[config.mk]
export PLATFORM = asap7
export DESIGN_NAME = jtag_dr_bank
export DESIGN_NICKNAME = d
export VERILOG_FILES = /design/src/rtl/jtag_dr_bank.sv
export SDC_FILE = /design/constraint.sdc
export NUM_CORES = 1
export LEC_CHECK = 0
export BUFFER_PORTS_ARGS = -buffer_cell BUFx2_ASAP7_75t_R
export CAP_MARGIN = 0
export CORE_ASPECT_RATIO = 0.9
export CORE_MARGIN = 1.5
export CORE_UTILIZATION = 52
export CORNER = BC
export CTS_CLUSTER_SIZE = 8
export DETAILED_ROUTE_END_ITERATION = 10
export HOLD_SLACK_MARGIN = 6.0
export PLACE_DENSITY = 0.76
export SYNTH_ARGS = -nofsm -noshare
export SYNTH_HDL_FRONTEND = slang
export SYNTH_SLANG_ARGS = --single-unit
[constraint.sdc]
# times in ps, capacitances in fF
create_clock -name tck -period 143 [get_ports tck]
set_input_delay 28.6 -clock tck [delete_from_list [all_inputs] [get_ports tck]]
set_output_delay 28.6 -clock tck [all_outputs]
set_load 0.5 [all_outputs]
[src/rtl/jtag_dr_bank.sv]
// jtag_dr_bank: IEEE 1149.1 style data-register bank (BYPASS, IDCODE, USER).
// Selects a DR from the latched instruction and drives dr_tdo on falling tck.
//
// Ports:
//   tck, trst_n      test clock, async active-low reset
//   tap_reset        sync reset from Test-Logic-Reset
//   ir_value/update  parallel instruction and its load strobe
//   dr_capture/shift capture and shift levels from the TAP
//   dr_update        Update-DR strobe
//   tdi, dr_tdo      serial in / serial out of the selected DR
//   user_in          parallel value captured into USER
//   user_out         latched USER value, user_update pulses after it changes
module jtag_dr_bank #(
  parameter int unsigned          IR_WIDTH     = 8,
  parameter int unsigned          USER_WIDTH   = 8,
  parameter logic [31:0]          IDCODE_VALUE = 32'h1234_5001,
  parameter logic [IR_WIDTH-1:0]  OP_IDCODE    = IR_WIDTH'(8'h01),
  parameter logic [IR_WIDTH-1:0]  OP_USER      = IR_WIDTH'(8'h02),
  parameter logic [IR_WIDTH-1:0]  OP_BYPASS    = '1
) (
  input  logic                  tck,
  input  logic                  trst_n,
  input  logic                  tap_reset,
  input  logic [IR_WIDTH-1:0]   ir_value,
  input  logic                  ir_update,
  input  logic                  dr_capture,
  input  logic                  dr_shift,
  input  logic                  dr_update,
  input  logic                  tdi,
  input  logic [USER_WIDTH-1:0] user_in,
  output logic                  dr_tdo,
  output logic [USER_WIDTH-1:0] user_out,
  output logic                  user_update
);

  typedef enum logic [1:0] {
    SEL_BYPASS = 2'd0,
    SEL_IDCODE = 2'd1,
    SEL_USER   = 2'd2
  } sel_t;

  // Bit 0 of an IDCODE is always 1 so a debugger can tell it from BYPASS.
  localparam logic [31:0] ID_CAP = {IDCODE_VALUE[31:1], 1'b1};

  sel_t                  sel_q, sel_d, sel_dec;
  logic                  byp_q, byp_d;
  logic [31:0]           id_q, id_d;
  logic [USER_WIDTH-1:0] usr_q, usr_d;
  logic [USER_WIDTH-1:0] out_q, out_d;
  logic                  upd_q, upd_d;
  logic                  tdo_q, tdo_d;

  always_comb begin
    sel_dec = SEL_BYPASS;
    unique case (1'b1)
      (ir_value == OP_IDCODE): sel_dec = SEL_IDCODE;
      (ir_value == OP_USER):   sel_dec = SEL_USER;
      (ir_value == OP_BYPASS): sel_dec = SEL_BYPASS;
      default:                 sel_dec = SEL_BYPASS;
    endcase
  end

  // DR actions use sel_q, so an instruction loaded on the same
  // edge only takes effect from the following edge.
  always_comb begin
    sel_d = sel_q;
    byp_d = byp_q;
    id_d  = id_q;
    usr_d = usr_q;
    out_d = out_q;
    upd_d = 1'b0;

    if (ir_update) sel_d = sel_dec;

    if (dr_capture) begin
      unique case (sel_q)
        SEL_BYPASS: byp_d = 1'b0;
        SEL_IDCODE: id_d  = ID_CAP;
        SEL_USER:   usr_d = user_in;
        default:    ;
      endcase
    end else if (dr_shift) begin
      unique case (sel_q)
        SEL_BYPASS: byp_d = tdi;
        SEL_IDCODE: id_d  = {tdi, id_q[31:1]};
        SEL_USER:   usr_d = {tdi, usr_q[USER_WIDTH-1:1]};
        default:    ;
      endcase
    end

    if (dr_update && (sel_q == SEL_USER)) begin
      out_d = usr_q;
      upd_d = 1'b1;
    end

    if (tap_reset) begin
      sel_d = SEL_IDCODE;
      byp_d = 1'b0;
      id_d  = '0;
      usr_d = '0;
      out_d = '0;
      upd_d = 1'b0;
    end
  end

  always_ff @(posedge tck or negedge trst_n) begin
    if (!trst_n) begin
      sel_q <= SEL_IDCODE;
      byp_q <= 1'b0;
      id_q  <= '0;
      usr_q <= '0;
      out_q <= '0;
      upd_q <= 1'b0;
    end else begin
      sel_q <= sel_d;
      byp_q <= byp_d;
      id_q  <= id_d;
      usr_q <= usr_d;
      out_q <= out_d;
      upd_q <= upd_d;
    end
  end

  always_comb begin
    tdo_d = 1'b0;
    unique case (sel_q)
      SEL_BYPASS: tdo_d = byp_q;
      SEL_IDCODE: tdo_d = id_q[0];
      SEL_USER:   tdo_d = usr_q[0];
      default:    tdo_d = 1'b0;
    endcase
  end

  // TDO changes on falling tck so it is stable for the next rising edge.
  always_ff @(negedge tck or negedge trst_n) begin
    if (!trst_n) tdo_q <= 1'b0;
    else         tdo_q <= tdo_d;
  end

  assign dr_tdo      = tdo_q;
  assign user_out    = out_q;
  assign user_update = upd_q;

endmodule
# Yosys cells after proc, flatten, opt, wreduce, memory -nomap -nowiden
# Index checks and enable logic that the tools add are counted.
[word_totals] input_bits=24 regBits=53
[classes] n_mux=23 reduce_logical=11 n_eq_ne=4
[op_table] cell="2-to-1 mux 32 bit" count=5
[op_table] cell="2-to-1 mux 8 bit" count=7
[op_table] cell="nonzero test 2 bit" count=5
[op_table] cell="== test 8 x 1 -> 1 bit (second input constant)" count=1
[op_table] cell="== test 8 x 2 -> 1 bit (second input constant)" count=1
[op_table] cell="2-to-1 mux 1 bit" count=7
[op_table] cell="AND reduction 2 bit" count=3
[op_table] cell="2-to-1 mux 2 bit" count=2
[op_table] cell="one-hot mux 2 bit (2 select lines)" count=1
[op_table] cell="one-hot mux 1 bit (3 select lines)" count=1
[op_table] cell="nonzero test 3 bit" count=1
[op_table] cell="== test 2 x 1 -> 1 bit (second input constant)" count=1
[op_table] cell="== test 2 bit (second input constant)" count=1
[op_table] cell="zero test 2 bit" count=1
[op_table] cell="logical AND 1 bit" count=1

# Depth between registers and ports, before layout
# Gate-level depths: netlist (run 1).
[depth] word_depth=5 mapped_depth=6 mapped_depth_nobuf=4

==> results of run 1 <==
per-layer routing:
layer	share of wire	wire length [µm]
M3	0.49	353
M6	0	0
M7	0	0
M4	0.11	77
M5	0.032	23
M2	0.37	263
worst reg2reg max path: stages (launching register included):
cell,delay [ps]
DFFASRHQNx1,56
NAND2x1,12
OA21x2,17
AO21x1,13
final cells by class:
| cell class | count | area share |
|---|---|---|
| multi-input combinational | 135 | 0.291 |
| timing repair buffer | 87 | 0.166 |
| clock inverter | 2 | 0.00175 |
| tie | 53 | 0.0462 |
| sequential | 53 | 0.401 |
| tap | 58 | 0.0337 |
| clock buffer | 7 | 0.0247 |
| inverter | 39 | 0.0355 |
worst paths after layout:
kind                                    end  cells past startpoint
worst max-delay path                 dr_tdo                      2
worst max register to register       dr_tdo                      3
worst min-delay path            user_out[3]                      2
max in group asynchronous          sel_q[0]                      2
min in group tck                      byp_q                      3
worst min register to register  user_out[2]                      1
logic make-up after synthesis:
family                 synth area share
DFF                               0.542
and+or+nand+nor                   0.144
buffers and inverters            0.0838
other                           0.00118
AOI/OAI and AO/OA                 0.229
power groups by stage:
stage,clock [mW],combinational (mW),sequential (mW)
finish,0.425,0.207,0.389
global route,0.441,0.217,0.391
CTS,0.426,0.203,0.389
detailed placement,0.00383,0.183,0.400
global placement,0.00383,0.182,0.399
floorplan,0.00383,0.130,0.397
timing repair:
action,4_1_cts,5_1_grt
gates resized for setup,12,14
setup endpoints to repair,59,60
hold buffers,3,1
setup buffers,12,6
gates cloned,6,0
pin swaps,19,4
endpoints found under the hold margin,2,1
cell usage in the layout (no fill, tap or decap), drive strengths merged:
cell / instances
OAI22: 8
AO31: 4
AND2: 4
INV: 41
OR4: 1
OR3: 24
OA211: 9
AND4: 2
AND3: 6
NOR2: 7
OR5: 1
OAI21: 27
AO32: 1
DFFASRHQN: 53
TIEHI: 53
OR2: 9
NAND2: 6
AND5: 1
BUF: 94
OA21: 10
AO21: 14
OA31: 1
flip-flops by register name, summed over array words and instances, names as in the netlist:
name and flops:
usr_q 8, sel_q 2, byp_q 1, id_q 32, user_out 8, dr_tdo 1
user_update 1
per-stage QoR:
step | util | power (mW) | instances | TNS [ps] | instance area [µm²]
floorplan | - | 0.530 | 293 | -270 | 39.6
global placement | 0.653 | 0.585 | 398 | -700 | 45.3
detailed placement | 0.653 | 0.587 | 398 | -771 | 45.3
CTS | 0.708 | 1.02 | 427 | -1249 | 49.1
global route | 0.723 | 1.05 | 434 | -1599 | 50.1
finish | 0.723 | 1.02 | 434 | -1417 | 50.1
==> metrics, run 1 <==
Synth Register Bits 53; final hold vios 0; worst-case clock buffer depth 2; CTS tree built; ys async rst share 1.00; maximum number of pins on one net before global-route repair between 50 and 60; die area ~130 µm²; maximum VDD drop 7160 µV; GRT overflow 0; area leader, netlist DFFASRHQNx1; drc violations 0; WL per Instance 1.65 µm; Area Overhead vs Synth 35.2%; GPL Wtd Cong roughly 0.53; cells after synthesis 241; top post-synthesis cells by count DFFASRHQNx1, INVx1, OAI21x1; final setup fails 52; failing checks setup timing; core footprint 69.3 µm²; worst path cell trace INVx1 > BUFx3; Register Area 20.1 µm²; Crit path largest cell delay between 40 and 50 ps; Gate power share 0.203; CTS root buffer BUFx2; GR Util M4 0.0246; M2 usage 0.166; Routed Wire Length 718 µm; Global Route Usage Sum 0.0707; Sw Pwr 0.312 mW; WP data arrival roughly 180 ps; clk sinks 53; num ports 34; Yosys top cell area share 0.542; Via Count 2677; R2R setup slack -34 ps; clock power share 0.416; worst setup path startpoint dr_tdo; Final HPWL DP 480 µm; Hold WC Path Type in2async; crit-path leading delay family flip-flops; # diodes 0; Yosys warning count 1; Synth area leaders DFFASRHQNx1, OAI21x1, OR3x1; GRT M3 Usage 0.137; worst path required time 114 ps; final setup margin -70.6 ps; worst slack, placed -32.0 ps; vias in the first global route 2484; first-pass GRT wire length approximately 1200 µm; pwr dens between 20000 and 25000 nW/µm²; reg2reg start sel_q[0]; GRT busiest layer M2; RSZ-0062 raised after global routing true; Num CTS Buffers 5; Mapped Avg Cell Area 0.154 µm²; Worst slew margin 0.588; critical path start-end classification reg2out; area of the multi-input gates roughly 15 µm²; Bufs and invs on worst path 2; Netlist cell types 26; Slowest-stage cell, CP DFFASRHQNx1; count leader, synth DFFASRHQNx1; Synth Flop Type DFFASRHQNx1; Worst Max-Slew Pin Slew 132 ps; Reg power frac 0.381; Critical Path End Type output port; Worst-Skew Late Latency 46 ps; Critical Path Start Type register; Final Max Tran Viols 0; Die Y 11.0 µm; Initial DRC Count about 100; status complete, but fails checks; Max Cap Violations 0; Static Leak 25.4 nW; port bufs 33; initial core utilization 0.534; layout cell share with drive strength beyond 1 0.372; register area share after synthesis 0.542; post-DR vias/cell around 6.2; fillcell total 336; Routed Antenna Nets 0; Post-Syn Area about 37 µm²; hold slack between 5 and 6 ps; CP Max Fanout 1; Clock H-tree levels 2; sw frac 0.305; FP Rows 29; Int Power just over 0.7 mW; clock slew at reported path FFs 35 ps; Clock Skew 7.05 ps; die width 11.9 µm; Final nets 399; drt pass-1 iters 2
Power figures use the tool's default switching activity.
==> run 2: changes to the inputs <==
--- a/config.mk
+++ b/config.mk
@@ -9,12 +9,12 @@
 export CAP_MARGIN = 0
 export CORE_ASPECT_RATIO = 0.9
 export CORE_MARGIN = 1.5
-export CORE_UTILIZATION = 52
+export CORE_UTILIZATION = 60
 export CORNER = BC
 export CTS_CLUSTER_SIZE = 8
 export DETAILED_ROUTE_END_ITERATION = 10
 export HOLD_SLACK_MARGIN = 6.0
-export PLACE_DENSITY = 0.76
+export PLACE_DENSITY = 0.82
 export SYNTH_ARGS = -nofsm -noshare
 export SYNTH_HDL_FRONTEND = slang
 export SYNTH_SLANG_ARGS = --single-unit
==> constraint.sdc (replaced) <==
# times in ps, capacitances in fF
create_clock -name tck -period 270 [get_ports tck]
set_input_delay 54 -clock tck [delete_from_list [all_inputs] [get_ports tck]]
set_output_delay 54 -clock tck [all_outputs]
set_load 0.5 [all_outputs]
==> run 2 against run 1 <==
- the flow still finishes with violations (setup timing)
- worst setup slack gained 42 ps
- wire length shrank 15%
- combinational power decreased by 60%
- clock power down 66%
- non-clock buffer count down 48
- clock skew rose by 0.21 ps
- cell area is 14% lower
- critical path type unchanged
- first-iteration DRC count increased by 29%
- count of clock-buffer cells in the layout fell by 1
- register-to-register slack gained 59 ps
==> metrics, run 2 (synthesis results as in run 1) <==
Critical Path End Type output port; hold depth 3; FP Rows 27 (-6.9%); CTS root buffer BUFx2; area of the multi-input gates 13.8 µm² (-5.4%); Worst-Skew Late Latency 46 ps (about the same); vias in the first global route 2209 (-11%); cts-stage hold buffer count 0 (-3); CTS tree built; final hold vios 0 (unchanged); R2R setup slack 25 ps (+59 ps); Largest Register id_q; Largest register FFs 32 (unchanged); Final HPWL DP 433 µm (-9.8%); worst slack, placed 25.8 ps (+57.7 ps); Clock H-tree levels 2 (unchanged); worst-case reg-to-reg path depth 3 (unchanged); status complete, but fails checks; num ports 34 (unchanged); drt pass-1 iters 3 (+1); final core occ 0.718 (-0.00513); RSZ-0062 raised after global routing true; beginning of the worst hold path ir_value[1]; Initial DRC Count 132 (+29%); maximum number of pins on one net before global-route repair 53 (unchanged); port bufs 33 (unchanged); Total Power 0.433 mW (-58%); die width 11.3 µm (-5.2%); GRT busiest layer M2; Crit Reg-Reg Endpoint dr_tdo; Clock Skew 7.26 ps (+0.209 ps); die area 118 µm² (-9.9%); Via Count 2448 (-8.6%); GR Util M4 0.0269 (+0.00231); commonest non-fill, non-tap cells in the layout DFFASRHQNx1, TIEHIx1, INVx1; Final Max Tran Viols 0 (unchanged); maximum VDD drop 3490 µV (-51%); Static Leak 17.5 nW (-31%); reg2reg start sel_q[1]; initial core utilization 0.615 (+0.0809); # diodes 0 (unchanged); M2 usage 0.158 (-0.00861); Die Y 10.5 µm (-5.0%); Hold WC Path Type in2reg; WP data arrival 244 ps (+59 ps); clk sinks 53 (unchanged); GRT M3 Usage 0.123 (-0.0143); post-DR vias/cell 6.46 (+4.7%); CP Max Fanout 1 (unchanged); clock slew at reported path FFs 34 ps (about the same); GRT overflow 0 (unchanged); failing checks setup timing; worst-case clock buffer depth 2 (unchanged); WL per Instance 1.60 µm (-3.2%); Global Route Usage Sum 0.0660 (-0.00467); worst path required time 216 ps (+102 ps); WHS Endpoint sel_q[1]; Critical Path Start Type register; Register Area 20.1 µm² (unchanged); first-pass GRT wire length 1040 µm (-15%); Routed Wire Length 607 µm (-15%); Worst slew margin 0.620 (+0.0315); critical path start-end classification reg2out; GPL Wtd Cong 0.528 (-0.64%); final setup fails 1 (-98%); layout cell share with drive strength beyond 1 0.268 (-0.105); pwr dens 10000 nW/µm² (-51%); drc violations 0 (unchanged); Worst Max-Slew Pin Slew 122 ps (-10.1 ps); core footprint 60.2 µm² (-13%); Routed Antenna Nets 0 (unchanged); Num CTS Buffers 5 (unchanged); Area Overhead vs Synth 16.6%; Max Cap Violations 0 (unchanged); final setup margin -28.5 ps (+42.1 ps); Final nets 348 (-13%); fillcell total 328 (-2.4%)
run 2: cell types whose count changed in the layout (fill, tap and decap cells not counted), sizes merged:
cell / before / now
BUF: 94 / 45
INV: 41 / 42
AO31: 4 / 2
OR2: 9 / 8
run 2: routing by layer:
layer | wire, µm | share of wire | up-vias
M1 | - | - | 915
M2 | 240 | 0.40 | 1347
M3 | 291 | 0.48 | 164
M4 | 59 | 0.097 | 22
M5 | 15 | 0.025 | 0
M6 | 0 | 0 | 0
M7 | 0 | 0 | -
run 2: area by class of cell:
| type | instances | area share |
|---|---|---|
| Clock buffer | 6 | 0.0125 |
| Clock inverter | 3 | 0.00472 |
| Inverter | 39 | 0.0401 |
| Multi-Input combinational cell | 132 | 0.320 |
| Sequential cell | 53 | 0.465 |
| Tap cell | 54 | 0.0364 |
| Tie cell | 53 | 0.0536 |
| Timing Repair Buffer | 39 | 0.0681 |
run 2: timing repair:
item | in CTS | in global routing
endpoints found under the hold margin | 0 | 0
setup buffers | 0 | 0
resized for setup | 1 | 0
endpoints found under the setup margin | 1 | 1
run 2: where the power goes:
part           switching (mW)  internal [mW]  total, mW
Combinational          0.0494         0.0337     0.0831
Clock                  0.0969         0.0480      0.145
Sequential            0.00922          0.196      0.206
Total                   0.156          0.278      0.433
run 2: worst max-delay path by stage:
stage          slack, ps  depth (start not counted)     start      to
2_1_floorplan         16                          3  sel_q[1]  dr_tdo
3_3_place_gp          26                          2    dr_tdo  dr_tdo
3_5_place_dp          26                          2    dr_tdo  dr_tdo
4_1_cts              -29                          2    dr_tdo  dr_tdo
5_1_grt              -35                          2    dr_tdo  dr_tdo
6_report             -28                          2    dr_tdo  dr_tdo
run 2: worst max-delay path, cell delays in order (launching register included):
cell and delay, ps:
DFFASRHQNx1 39, INVx1 8, BUFx3 12
run 2: per-stage QoR:
step           instances  cell area, µm²  TNS (ps)  hold slack (ps)
2_1_floorplan        293            39.3         0             28.2
3_3_place_gp         371            42.5         0             37.0
3_5_place_dp         371            42.5         0             37.5
4_1_cts              379            43.2     -28.8             30.0
5_1_grt              379            43.2     -35.4             27.5
6_report             379            43.2     -28.5             30.8
==> run 3: changes to the inputs <==
--- a/config.mk
+++ b/config.mk
@@ -14,7 +14,7 @@
 export CTS_CLUSTER_SIZE = 8
 export DETAILED_ROUTE_END_ITERATION = 10
 export HOLD_SLACK_MARGIN = 6.0
-export PLACE_DENSITY = 0.82
+export PLACE_DENSITY = 0.91
 export SYNTH_ARGS = -nofsm -noshare
 export SYNTH_HDL_FRONTEND = slang
 export SYNTH_SLANG_ARGS = --single-unit
==> run 3 against run 2 <==
- clock skew is 0.55 ps higher
- clock power fell by 4%
- wire length grew 1.5%
- the flow still finishes with violations (setup timing)
- sequential power about the same
- core utilization decreased by 0.12 points
- global-route usage grew 0.10 points
- non-clock buffer count is the same
- final cell count down 0.26%
- worst setup slack got worse by 0.15 ps
- largest power group unchanged
- sequential cell count unchanged
- count of clock-buffer cells in the layout unchanged
==> metrics, run 3 (synthesis results as in run 1) <==
GRT overflow 0 (unchanged); Hold WC Path Type in2reg; CP Max Fanout 1 (unchanged); area of the multi-input gates 13.8 µm² (unchanged); clock power share 0.325 (-0.009); RSZ-0062 raised after global routing true; worst path cell trace INVx1 > BUFx3; Area Overhead vs Synth 16.4%; Crit path largest cell delay 39 ps (about the same); GPL Wtd Cong 0.516 (-2.2%); WL per Instance 1.63 µm (+1.8%); final hold vios 0 (unchanged); Max Cap Violations 0 (unchanged); cts-stage hold buffer count 0 (unchanged); critical path start-end classification reg2out; Final nets 348 (unchanged); Clock H-tree levels 2 (unchanged); core footprint 60.2 µm² (unchanged); Global Route Usage Sum 0.0670 (+0.00104); clk sinks 53 (unchanged); Routed Antenna Nets 0 (unchanged); layout cell share with drive strength beyond 1 0.265 (-0.00226); Final Max Tran Viols 0 (unchanged); Critical Path Start Type register; port bufs 33 (unchanged); Worst-Skew Late Latency 47 ps (about the same); Slowest-stage cell, CP DFFASRHQNx1; drc violations 0 (unchanged); status complete, but fails checks; Sw Pwr 0.152 mW (-2.1%); Static Leak 17.5 nW (-0.28%); Final HPWL DP 457 µm (+5.5%); # diodes 0 (unchanged); pwr dens 9910 nW/µm² (-1.1%); die width 11.3 µm (unchanged); post-route M2 wirelength 229 µm (-4.6%); Setup Buffers After CTS 0 (unchanged); Largest Register id_q; final setup fails 1 (unchanged); Via Count 2462 (+0.57%); FP Rows 27 (unchanged); Worst Max-Slew Pin Slew 124 ps (+2.45 ps); WP data arrival 245 ps (about the same); Num CTS Buffers 5 (unchanged); worst path required time 216 ps (about the same); Register Area 20.1 µm² (unchanged); Clock Skew 7.82 ps (+0.552 ps); initial core utilization 0.615 (unchanged); fillcell total 316 (-3.7%); Reg power frac 0.481 (+0.007); Int Power 0.276 mW (-0.87%); die area 118 µm² (unchanged); Gate power share 0.194 (+0.002); Bufs and invs on worst path 2 (unchanged); M3 wire len 300 µm (+3.1%); Critical Path End Type output port; Routed Wire Length 616 µm (+1.5%); drt pass-1 iters 4 (+1); worst slack, placed 25.3 ps (-0.454 ps); Initial DRC Count 118 (-11%); final setup margin -28.6 ps (-0.152 ps); Total Power 0.428 mW (-1.3%); Worst slew margin 0.612 (-0.00765); M4 WL 65 µm (+10%); Largest register FFs 32 (unchanged); crit-path leading delay family flip-flops; vias in the first global route 2234 (+1.1%); post-CTS sizing 1 (unchanged); worst-case clock buffer depth 2 (unchanged); CTS root buffer BUFx2; final setup TNS -28.6 ps (-0.152 ps); commonest non-fill, non-tap cells in the layout DFFASRHQNx1, TIEHIx1, INVx1; first-pass GRT wire length 1040 µm (about the same); num ports 34 (unchanged); post-DR vias/cell 6.51 (+0.84%); maximum number of pins on one net before global-route repair 53 (unchanged); sw frac 0.356 (-0.00278); failing checks setup timing; maximum VDD drop 2470 µV (-29%); clock slew at reported path FFs 32 ps (about the same); Die Y 10.5 µm (unchanged); CTS tree built
[run 3: cell types whose count changed in the layout (fill, tap and decap cells not counted), sizes merged]
| cell | previous run | this run |
|---|---|---|
| INV | 42 | 41 |
[run 3: per-stage QoR]
stage	hold slack [ps]	util	cells	cell area, µm²
after floorplan	28.2	-	293	39.3
after global placement	37.0	0.706	371	42.5
after detailed placement	37.6	0.706	371	42.5
after CTS	30.0	0.717	378	43.2
after global routing	28.1	0.717	378	43.2
final	31.4	0.717	378	43.2
[run 3: final cells by class]
type	count	area share
flip-flops and latches	53	0.466
multi-input cells	132	0.320
repair buffers	39	0.0682
tie cells	53	0.0537
inverters	39	0.0402
well taps	54	0.0365
clock buffers	6	0.0125
clock inverters	2	0.00304
[run 3: worst reg2reg max path, stage by stage, from the launching register on]
cell and delay [ps]:
DFFASRHQNx1 47, INVx1 19, AND3x1 22, AO21x1 12
[run 3: layer usage]
| metal | vias to the layer above | GRT usage | share of wire |
|---|---|---|---|
| M1 | 914 | - | - |
| M2 | 1349 | 0.154 | 0.37 |
| M3 | 177 | 0.128 | 0.49 |
| M4 | 22 | 0.0245 | 0.11 |
| M5 | 0 | 0.0231 | 0.032 |
| M6 | 0 | 0 | 0 |
| M7 | - | 0 | 0 |
[run 3: power groups by stage]
stage,Combinational [mW],Sequential (mW),Clock [mW]
after floorplan,0.0666,0.210,0.00203
after global placement,0.0816,0.211,0.00203
after detailed placement,0.0822,0.212,0.00203
after CTS,0.0827,0.206,0.140
after global routing,0.0872,0.207,0.148
final,0.0830,0.206,0.139
[run 3: worst paths after layout]
path                           start        to  slack [ps]  cells past startpoint
max                           dr_tdo    dr_tdo         -29                      2
min                        ir_update  sel_q[0]          31                      3
max reg2reg                 sel_q[1]    dr_tdo          28                      3
min reg2reg                  id_q[8]   id_q[8]          38                      1
max in group asynchronous     trst_n    dr_tdo         127                      1
min in group asynchronous     trst_n  usr_q[3]          36                      2
